File: src/rtl/frame_buffer_writer.sv
// ---------------------------------------------------------------------------
// frame_buffer_writer
//   Producer-side write controller for a pair of ping-pong frame buffers.
//   Accepts an RGB pixel stream (valid/ready), packs each pixel into a 32-bit
//   word and writes it into buffer 0 or buffer 1, alternating per frame.
//   Stalls the source while the next buffer is still held by the display.
//
//   Optional build macro: FRAME_BUFFER_WRITER_STATS_EN adds the
//   FramesWritten / SOFDrops statistics counters and ports.
//
// Ports
//   clk, reset            clock, asynchronous active-low reset
//   Enable                start filling (sampled in IDLE only)
//   PxR/PxG/PxB           pixel colour components
//   PxSOF, PxValid        start-of-frame marker, pixel valid
//   PxReady               pixel accepted this cycle (decoded from state)
//   Buf0Empty/Buf1Empty   drain pulses from the display controller
//   WData                 write word {8'h00, R, G, B}
//   WE0/WE1, Addr0/Addr1  per-buffer write strobe and address
//   Buf0Full/Buf1Full     buffer holds a complete frame
//   FramesWritten         (stats) completed buffers, saturating
//   SOFDrops              (stats) partial frames discarded by SOF, saturating
// ---------------------------------------------------------------------------
module frame_buffer_writer #(
  parameter int unsigned ADDR_W    = 20,
  parameter int unsigned BUF_DEPTH = 307200
) (
  input  logic              clk,
  input  logic              reset,
  input  logic              Enable,
  input  logic [7:0]        PxR,
  input  logic [7:0]        PxG,
  input  logic [7:0]        PxB,
  input  logic              PxSOF,
  input  logic              PxValid,
  output logic              PxReady,
  input  logic              Buf0Empty,
  input  logic              Buf1Empty,
  output logic [31:0]       WData,
  output logic              WE0,
  output logic              WE1,
  output logic [ADDR_W-1:0] Addr0,
  output logic [ADDR_W-1:0] Addr1,
  output logic              Buf0Full,
  output logic              Buf1Full
`ifdef FRAME_BUFFER_WRITER_STATS_EN
  ,
  output logic [15:0]       FramesWritten,
  output logic [7:0]        SOFDrops
`endif
);

  localparam logic [2:0] S_IDLE  = 3'd0;
  localparam logic [2:0] S_FILL0 = 3'd1;
  localparam logic [2:0] S_FILL1 = 3'd2;
  localparam logic [2:0] S_WAIT0 = 3'd3;
  localparam logic [2:0] S_WAIT1 = 3'd4;

  localparam logic [ADDR_W-1:0] LAST_PTR = ADDR_W'(BUF_DEPTH - 1);

  logic [2:0]        state, state_nxt;
  logic [ADDR_W-1:0] ptr, ptr_nxt;
  logic [ADDR_W-1:0] wr_addr;
  logic [ADDR_W-1:0] addr0_nxt, addr1_nxt;
  logic [31:0]       wdata_nxt;
  logic              we0_nxt, we1_nxt;
  logic              full0_nxt, full1_nxt;
  logic              full0_eff, full1_eff;
  logic              accept, in_fill0, in_fill1;
  logic              sof_restart, last_word;

  // Ready is a pure decode of the registered state.
  assign in_fill0 = (state == S_FILL0);
  assign in_fill1 = (state == S_FILL1);
  assign PxReady  = in_fill0 | in_fill1;

  // Next-state and datapath decode.
  always_comb begin
    state_nxt = state;
    ptr_nxt   = ptr;
    addr0_nxt = Addr0;
    addr1_nxt = Addr1;
    wdata_nxt = WData;
    we0_nxt   = 1'b0;
    we1_nxt   = 1'b0;

    accept      = PxValid & PxReady;
    // An SOF mid-frame restarts the current buffer at word 0.
    sof_restart = accept & PxSOF & (ptr != '0);
    last_word   = accept & ~sof_restart & (ptr == LAST_PTR);
    wr_addr     = sof_restart ? '0 : ptr;

    // A drain pulse frees the buffer this edge; a same-edge set overrides it.
    full0_eff = Buf0Full & ~Buf0Empty;
    full1_eff = Buf1Full & ~Buf1Empty;
    full0_nxt = full0_eff | (last_word & in_fill0);
    full1_nxt = full1_eff | (last_word & in_fill1);

    if (accept) begin
      wdata_nxt = {8'h00, PxR, PxG, PxB};
      we0_nxt   = in_fill0;
      we1_nxt   = in_fill1;
      if (in_fill0) addr0_nxt = wr_addr;
      if (in_fill1) addr1_nxt = wr_addr;
      if (sof_restart)    ptr_nxt = ADDR_W'(1);
      else if (last_word) ptr_nxt = '0;
      else                ptr_nxt = ptr + ADDR_W'(1);
    end

    case (state)
      S_IDLE:  if (Enable) state_nxt = S_FILL0;
      S_FILL0: if (last_word) state_nxt = full1_eff ? S_WAIT1 : S_FILL1;
      S_FILL1: if (last_word) state_nxt = full0_eff ? S_WAIT0 : S_FILL0;
      S_WAIT0: if (Buf0Empty) state_nxt = S_FILL0;
      S_WAIT1: if (Buf1Empty) state_nxt = S_FILL1;
      default: state_nxt = S_IDLE;
    endcase
  end

  // State and registered outputs.
  always_ff @(posedge clk or negedge reset) begin
    if (!reset) begin
      state    <= S_IDLE;
      ptr      <= '0;
      WData    <= '0;
      WE0      <= 1'b0;
      WE1      <= 1'b0;
      Addr0    <= '0;
      Addr1    <= '0;
      Buf0Full <= 1'b0;
      Buf1Full <= 1'b0;
    end else begin
      state    <= state_nxt;
      ptr      <= ptr_nxt;
      WData    <= wdata_nxt;
      WE0      <= we0_nxt;
      WE1      <= we1_nxt;
      Addr0    <= addr0_nxt;
      Addr1    <= addr1_nxt;
      Buf0Full <= full0_nxt;
      Buf1Full <= full1_nxt;
    end
  end

`ifdef FRAME_BUFFER_WRITER_STATS_EN
  // Saturating statistics counters.
  always_ff @(posedge clk or negedge reset) begin
    if (!reset) begin
      FramesWritten <= '0;
      SOFDrops      <= '0;
    end else begin
      if (last_word && (FramesWritten != 16'hFFFF))
        FramesWritten <= FramesWritten + 16'd1;
      if (sof_restart && (SOFDrops != 8'hFF))
        SOFDrops <= SOFDrops + 8'd1;
    end
  end
`endif

endmodule

File: config.mk
export PLATFORM = asap7
export DESIGN_NAME = frame_buffer_writer
export DESIGN_NICKNAME = d
export VERILOG_FILES = /design/src/rtl/frame_buffer_writer.sv
export SDC_FILE = /design/constraint.sdc
export NUM_CORES = 1
export LEC_CHECK = 0
export BUFFER_PORTS_ARGS = -buffer_cell BUFx2_ASAP7_75t_R
export CAP_MARGIN = 20
export CORE_MARGIN = 1.5
export CORE_UTILIZATION = 50
export CORNER = TC
export DETAILED_ROUTE_END_ITERATION = 10
export MAX_ROUTING_LAYER = M5
export PLACE_DENSITY = 0.86
export SLEW_MARGIN = 20
export SYNTH_ARGS = -nofsm -noshare
export SYNTH_HDL_FRONTEND = slang
export SYNTH_SLANG_ARGS = --single-unit
File: constraint.sdc
# times in ps, capacitances in fF
create_clock -name clk -period 280 [get_ports clk]
set_clock_uncertainty 15 [all_clocks]
set_input_delay 14 -clock clk [delete_from_list [all_inputs] [get_ports clk]]
set_output_delay 14 -clock clk [all_outputs]
set_load 0.5 [all_outputs]
Word-level counts from Yosys, hierarchy flattened --
Index checks and enable logic that the tools add are counted.
Storage, ports and cells: flip-flop bits (word level) 91, output and inout bits 77, logic and storage cells 53, input port bits 31
Cells by class: reduce and logical (&&, ||, !) cells 5, add/subtract/negate cells 1, equality and inequality tests 10, bitwise logic cells 15, muxes and demuxes 13
Operator list (count):
- $mux W20 | 3
- $add A20 B1 Y20 const B | 1
- $eq A20 B19 Y1 const B | 1
- $reduce_bool A20 Y1 | 1
- $mux W3 | 6
- $pmux W3 S5 | 1
- $and A1 B1 Y1 | 9
- $eq A3 B2 Y1 const B | 2
- $ne A2 B2 Y1 const B | 3
- $reduce_and A5 Y1 | 1
- $ne A2 B1 Y1 const B | 2
- $reduce_and A2 Y1 | 2
- $eq A3 B1 Y1 const B | 1
- $eq A3 B3 Y1 const B | 1
- $logic_not A3 Y1 | 1
- $not A1 Y1 | 3
- $or A1 B1 Y1 | 3
- $mux W1 | 2
- $mux W2 | 1

Depth between registers and ports, before layout --
Gate-level depths: netlist of run 1.
depth in word-level cells 10, mapped depth 7, mapped depth without buffers 5

Worst setup path before layout of run 1 --
No wires, ideal clock.
path type flip-flop to flip-flop, start point register state[0], end point register ptr[14], clock period less this slack 322.9 ps, arrival 289.2 ps, library setup time 18.8 ps, required time 246.2 ps, cell stages (with the launch flop) 7, setup slack -42.9 ps, buffers on the path 1, path through DFFASRHQNx1 -> XNOR2x1 -> OR3x1 -> BUFx3 -> OR5x1 -> XOR2x2 -> AND2x2
On the way: word-level cells in the longest chain between the ends 10, elaborated cells between the ends (all ways) 11, classes of those cells eq/ne (2); mux (2); bitwise (7)
Ends and longest elaborated chain:
- from (decl) | RTL line 61 | logic [2:0] state, state_nxt;
- from (signal assigned) | RTL line 133 | state <= state_nxt;
- $eq A3 B1 Y1 / $eq A3 B2 Y1 (equally long branches) | RTL line 73, 74
- $or A1 B1 Y1 * | RTL line 75 | assign PxReady = in_fill0 | in_fill1;
- $and A1 B1 Y1 * | RTL line 87 | accept = PxValid & PxReady;
- $and A1 B1 Y1 (2 in series) | RTL line 89 | sof_restart = accept & PxSOF & (ptr != '0);
- $not A1 Y1 | RTL line 90 | last_word = accept & ~sof_restart & (ptr == LAST_PTR);
- $and A1 B1 Y1 (2 in series) | RTL line 90
- $mux W20 | RTL line 106 | else if (last_word) ptr_nxt = '0;
- $mux W20 | RTL line 105 | if (sof_restart) ptr_nxt = ADDR_W'(1);
- to (signal assigned) | RTL line 134 | ptr <= ptr_nxt;
- to (decl) | RTL line 62 | logic [ADDR_W-1:0] ptr, ptr_nxt;
Mark *: on every way between the ends. The rest lies on a longest branch, timed or not. A chain may end at the register's enable or synchronous reset.

Worst setup path after layout of run 1 --
start point register state[1], end point register ptr[7]
Same word-level chain as after synthesis.

==> summary.md, run 1 <==
| Metric | Value |
|---|---|
| Final HPWL DP | `1.07 mm` |
| Post-synthesis xor/xnor area fraction | `2.22%` |
| Row cnt | `42` |
| RSZ-0062 raised after global routing | `yes` |
| Combinational power share | `53.9%` |
| Synth Cell Area | `66.4 µm²` |
| Worst hold path type | `in2reg` |
| Achievable Freq | `3220 MHz` |
| DR WL/cell | `2.04 µm` |
| Rel. slew slack | `51.4%` |
| Syn Inst Count | `472` |
| Max-cap viol count | `0` |
| I/O pin total | `108` |
| Starting density of the core | `50.9%` |
| Clock sink count | `91` |
| Fin. Hold Viols | `0` |
| VDD IR-drop max | `0.00693 V` |
| PD cells | `19500 nW/µm²` |
| Setup ws final | `-31.0 ps` |
| Avg Vias per Cell | `6.32` |
| CP max FO | `6` |
| Most used DFF post-synth | `DFFASRHQNx1` |
| Power Total | `1890 µW` |
| TritonRoute pass-1 iters | `4` |
| Final slew viol count | `0` |
| Worst slew pin tran | `155 ps` |
| Main combinational cell family by area after synthesis | `simple AND/OR/NAND/NOR gates` |
| Vias in the first global route | `5319` |
| DR vias | `5761` |
| CP Launch Type | `flop` |
| Final worst-path cycle share | `111%` |
| Minimum clock period | `311 ps` |
| FF+latch count, synth | `91` |
| Core Util, Final | `74.5%` |
| Most common cell in the netlist | `DFFASRHQNx1` |
| Clk root buf | `BUFx4` |
| Synth area leader | `DFFASRHQNx1` |
| Syn. warnings | `1` |
| Worst Path Arrival | `345 ps` |
| DRC | `0` |
| Total global routing overflow | `0` |
| Area of the multi-input gates | `27.1 µm²` |
| Switching share of power | `37.9%` |
| Die width | `14.5 µm` |
| Post-place setup slack | `-35.3 ps` |
| CORE AREA | `130 µm²` |
| Mean post-synth cell area | `0.141 µm²` |
| Cts bufs inserted | `9` |
| Post-DRT Antenna Nets | `0` |
| LEAKAGE | `0.0813 µW` |
| Chip height | `14.5 µm` |
| Fillers | `459` |
| FFs w/ async S/R, synth | `100%` |
| Register area share after synthesis | `52.0%` |
| Switch Pwr | `717 µW` |
| First-pass GRT wire length | `2.76 mm` |
| Reg power frac | `34.5%` |
| Initial drt markers | `170` |
| Netlist cell types | `35` |
| Clock transition at path regs | `29 ps` |
| Cell internal pwr | `1180 µW` |
| Top cells by count, synth | `DFFASRHQNx1 (91), NOR2x1 (87), INVx1 (78)` |
| Synthesized-area fraction occupied by adder cells | `0%` |
| ANT cells | `0` |
| Simple-Gate Fraction of Synth Area | `23.6%` |
| Port buffer count | `99` |
| Required time worst endpoint | `314 ps` |
| Clock insertion delay at the later pin of the skew report | `67 ps` |
| Top cells by area, synth | `DFFASRHQNx1 (52%), NOR2x1 (11%), AO21x1 (9.4%)` |
| Clock group share of total power | `11.6%` |
| Area Growth Syn to Fin | `46.4%` |
| Compound-Gate Fraction of Synth Area | `12.4%` |
| CTS max path bufs | `2` |
| Reg area | `34.5 µm²` |
| Layout Nets | `854` |
| CTS tree | `built` |
| WL final | `1.86 mm` |
| Post-synth top area share | `52.0%` |
| Crit Path Class | `reg2reg` |
| Largest net degree at the start of global routing | `80` |
| GRT Total Usage | `13.3%` |
| Final hold slack | `2.55 ps` |
| H-tree Lvls | `3` |
| Violated checks | `setup timing` |
| Routability cong. | `0.625` |
| Final setup violation count | `65` |
| Status | `finished with violations` |
| Worst Setup End Kind | `flop` |
| Share of cells above drive strength 1 | `42.8%` |
| Die area | `211 µm²` |
worst paths after layout:
| kind | startpoint | end | slack, ps | depth (start not counted) |
|---|---|---|---|---|
| worst max-delay path | state[1] | ptr[7] | -31 | 6 |
| min in group asynchronous | reset | Addr0[10] | 16 | 6 |
| worst min-delay path | PxValid | WE0 | 3 | 4 |
| max in group asynchronous | reset | Addr1[9] | 148 | 7 |
| worst max register to register | state[1] | ptr[7] | -31 | 6 |
| worst min register to register | Addr0[12] | Addr0[12] | 60 | 2 |
sequential cells by signal (all words and copies together) (netlist names):
| signal | cells |
|---|---|
| Addr0 | 20 |
| WE1 | 1 |
| Buf0Full | 1 |
| state | 3 |
| WE0 | 1 |
| Buf1Full | 1 |
| WData | 24 |
| ptr | 20 |
| Addr1 | 20 |
kinds of logic after synthesis:
family,count (synthesis)
xor gates and xnor gates,9
and+or+nand+nor,169
buffers and inverters,113
other,2
AOI/OAI and AO/OA,88
DFF,91
power groups by stage:
stage / sequential [µW] / clock (µW) / combinational [µW]
finish: 653 / 220 / 1020
global route: 660 / 233 / 1060
CTS: 646 / 221 / 941
detailed placement: 656 / 0 / 845
global placement: 651 / 0 / 832
floorplan: 649 / 0 / 559
area by class of cell:
class	instances	area share, %
tap	84	2.52
timing repair buffer	277	24.4
sequential	91	35.5
inverter	78	3.54
clock inverter	5	0.450
tie	99	4.46
multi-input combinational	267	27.9
clock buffer	11	1.23
through the flow:
stage | TNS (ps) | instances | cell area [µm²]
2_1_floorplan | -787 | 569 | 71.2
3_3_place_gp | -224 | 777 | 83.8
3_5_place_dp | -300 | 777 | 83.8
4_1_cts | -963 | 902 | 94.9
5_1_grt | -1714 | 912 | 97.2
6_report | -1207 | 912 | 97.2
critical path: stages (launching register included):
cell and delay (ps):
DFFASRHQNx1 76, XNOR2x1 33, OR3x2 45, OR5x1 59
BUFx3 27, OAI21x1 11, AND3x1 26
timing repair:
item                                   in CTS  in global routing
setup buffers                              19                  9
pin swaps                                  34                 41
setup endpoints to repair                  60                 89
resized for setup                          20                 27
endpoints found under the hold margin     124                  1
hold buffers                               88                  1
gates cloned                                2                  1
per-layer routing:
metal | track usage, % | routed length, µm
M3 | 22.4 | 1010
M2 | 21.8 | 579
M6 | - | 0
M5 | 3.55 | 67
M7 | - | 0
M4 | 1.61 | 205
layout by cell type (no fill, tap or decap), types with 2 or more instances in the layout:
| cell | synthesis | layout |
|---|---|---|
| BUFx2 | 25 | 187 |
| INVx2 | 0 | 2 |
| XOR2x2 | 6 | 6 |
| AND5x1 | 3 | 3 |
| AO21x1 | 71 | 70 |
| INVx1 | 78 | 76 |
| BUFx3 | 4 | 68 |
| OR3x2 | 0 | 2 |
| OA211x2 | 2 | 2 |
| NOR2x1 | 87 | 70 |
| BUFx4 | 0 | 9 |
| OR4x1 | 5 | 5 |
| AND2x2 | 19 | 9 |
| TIELOx1 | 1 | 8 |
| NAND2x1 | 7 | 6 |
| TIEHIx1 | 1 | 91 |
| NOR2x2 | 0 | 17 |
| BUFx12f | 0 | 7 |
| DFFASRHQNx1 | 91 | 91 |
| AND3x2 | 2 | 2 |
| OR3x1 | 12 | 11 |
| BUFx6f | 5 | 16 |
| AND3x1 | 14 | 14 |
| INVx4 | 0 | 3 |
| AND2x4 | 0 | 10 |
| AOI21x1 | 2 | 2 |
| OR2x2 | 3 | 3 |
| OAI21x1 | 10 | 10 |
| AND4x1 | 5 | 5 |
| OR5x1 | 7 | 7 |
Power figures use the tool's default switching activity.
==> run 2: changes to the inputs <==
==> constraint.sdc (replaced) <==
# times in ps, capacitances in fF
create_clock -name clk -period 280 [get_ports clk]
set_clock_uncertainty 15 [all_clocks]
set_input_delay 42 -clock clk [delete_from_list [all_inputs] [get_ports clk]]
set_output_delay 42 -clock clk [all_outputs]
set_load 0.5 [all_outputs]
==> summary.md, run 2 (synthesis results as in run 1) <==
| Metric | Value |
|---|---|
| CTS tree | `built` |
| Required time worst endpoint | `223 ps (-91 ps)` |
| Switch Pwr | `690 µW (-3.9%)` |
| Final HPWL DP | `1.11 mm (+3.1%)` |
| Worst Setup End Kind | `output pin` |
| Top reg by flops | `WData` |
| First-pass GRT wire length | `2.58 mm (-6.8%)` |
| PD cells | `19700 nW/µm² (+1.0%)` |
| Most common cell after layout, fill and taps aside | `BUFx2` |
| Share of cells above drive strength 1 | `39.8% (-3.0 points)` |
| Total global routing overflow | `0 (unchanged)` |
| CP max FO | `3 (-3)` |
| Placed instance count | `778 (+0.13%)` |
| Combinational power share | `53.2% (-0.7 points)` |
| Starting density of the core | `50.9% (unchanged)` |
| Clock group share of total power | `11.5% (about the same)` |
| Final slew viol count | `0 (unchanged)` |
| Violated checks | `setup timing` |
| Layout Nets | `815 (-4.6%)` |
| ANT cells | `0 (unchanged)` |
| Crit Path Class | `reg2out` |
| Die area | `211 µm² (unchanged)` |
| DRC | `0 (unchanged)` |
| Fin. Hold Viols | `0 (unchanged)` |
| Clock transition at path regs | `28 ps (about the same)` |
| Area Growth Syn to Fin | `41.2%` |
| Area of the multi-input gates | `27.0 µm² (-0.48%)` |
| LEAKAGE | `0.0766 µW (-5.8%)` |
| H-tree Lvls | `3 (unchanged)` |
| Number of flip-flops under the largest register name | `24 (unchanged)` |
| Port buffer count | `99 (unchanged)` |
| Worst slew pin tran | `180 ps (+24.5 ps)` |
| RSZ-0062 raised after global routing | `yes` |
| Avg Vias per Cell | `6.24 (-1.2%)` |
| Achievable Freq | `3190 MHz (-0.80%)` |
| Worst Path Arrival | `256 ps (-89 ps)` |
| Clk root buf | `BUFx4` |
| Cts bufs inserted | `9 (unchanged)` |
| Status | `finished with violations` |
| Vias in the first global route | `5167 (-2.9%)` |
| GRT Total Usage | `12.3% (-0.99 points)` |
| Reg area | `34.5 µm² (unchanged)` |
| I/O pin total | `108 (unchanged)` |
| DR WL/cell | `1.91 µm (-6.2%)` |
| TritonRoute pass-1 iters | `3 (-1)` |
| Fillers | `490 (+6.8%)` |
| Final worst-path cycle share | `112% (+0.90 points)` |
| CORE AREA | `130 µm² (unchanged)` |
| Clock sink count | `91 (unchanged)` |
| Chip height | `14.5 µm (unchanged)` |
| DR vias | `5446 (-5.5%)` |
| Clock insertion delay at the later pin of the skew report | `66 ps (about the same)` |
| CP Launch Type | `flop` |
| Setup ws final | `-33.5 ps (-2.52 ps)` |
| Reg power frac | `35.2% (+0.7 points)` |
| Commonest cells after routing, fill and taps aside | `BUFx2 (155), DFFASRHQNx1 (91), TIEHIx1 (91), INVx1 (76)` |
| Minimum clock period | `313 ps (+2.52 ps)` |
| Non-Filler Instances | `873 (-4.3%)` |
| Switching share of power | `37.3% (-0.51 points)` |
| Post-place setup slack | `-36.7 ps (-1.47 ps)` |
| CTS max path bufs | `2 (unchanged)` |
| Routability cong. | `0.624 (-0.14%)` |
| Post-DRT Antenna Nets | `0 (unchanged)` |
| Max-cap viol count | `0 (unchanged)` |
| Initial drt markers | `99 (-42%)` |
| Worst hold path type | `in2reg` |
| Rel. slew slack | `43.7% (-7.7 points)` |
| Largest net degree at the start of global routing | `88 (+10%)` |
| WL final | `1.67 mm (-10%)` |
| Row cnt | `42 (unchanged)` |
| Cell internal pwr | `1160 µW (-1.8%)` |
| Final setup violation count | `81 (+25%)` |
| Die width | `14.5 µm (unchanged)` |
| VDD IR-drop max | `0.00744 V (+7.3%)` |
run 2: what timing repair did:
item                                    4_1_cts  5_1_grt
setup buffers                                17        4
gates cloned                                  3        2
hold buffers                                 54        0
resized for setup                            30       14
pin swaps                                    34       57
hold endpoints to repair                     30        0
endpoints found under the setup margin       51       81
run 2: final timing paths:
check                      depth (start not counted)       from  slack (ps)   endpoint
hold reg to reg                                    2  Addr0[14]          60  Addr0[14]
setup / recovery                                   6   state[1]         -33    PxReady
max in group asynchronous                          5      reset         166     ptr[6]
min in group asynchronous                          5      reset          14   WData[9]
setup reg to reg                                   5   state[1]         -31     ptr[5]
hold / removal                                     4  Buf1Empty           7   Buf1Full
run 2: layout make-up:
type,instances,area share (%)
Sequential cell,91,36.8
Inverter,78,3.67
Tap cell,84,2.61
Multi-Input combinational cell,267,28.8
Tie cell,99,4.62
Clock inverter,4,0.311
Timing Repair Buffer,238,21.8
Clock buffer,12,1.35
run 2: power groups by stage:
| stage | combinational [µW] | sequential (µW) | clock [µW] |
|---|---|---|---|
| 4_1_cts | 938 | 647 | 213 |
| 3_3_place_gp | 832 | 652 | 0 |
| 2_1_floorplan | 559 | 649 | 0 |
| 3_5_place_dp | 845 | 657 | 0 |
| 6_report | 983 | 651 | 213 |
| 5_1_grt | 1020 | 659 | 225 |
run 2: per-layer routing:
layer	GRT usage [%]	vias to the layer above	wire length [µm]
M2	19.0	2892	520
M6	-	0	0
M5	3.28	0	66
M4	2.67	67	190
M7	-	-	0
M3	20.8	477	890
M1	-	2010	-
run 2: worst max-delay path: stages, from the launching register on:
cell         delay (ps)
DFFASRHQNx1          76
BUFx6f               28
XOR2x1               25
BUFx3                23
NAND2x2              13
INVx2                 8
BUFx3                17
run 2: stage by stage:
step,setup TNS [ps],instance area (µm²),power (µW),hold slack [ps],util [%]
global route,-1289,93.7,1910,3.78,71.8
floorplan,-787,71.2,1210,5.84,-
detailed placement,-303,83.8,1500,20.8,64.3
CTS,-464,92.6,1800,4.34,71.0
global placement,-223,83.8,1480,20.8,64.3
finish,-895,93.7,1850,6.54,71.8
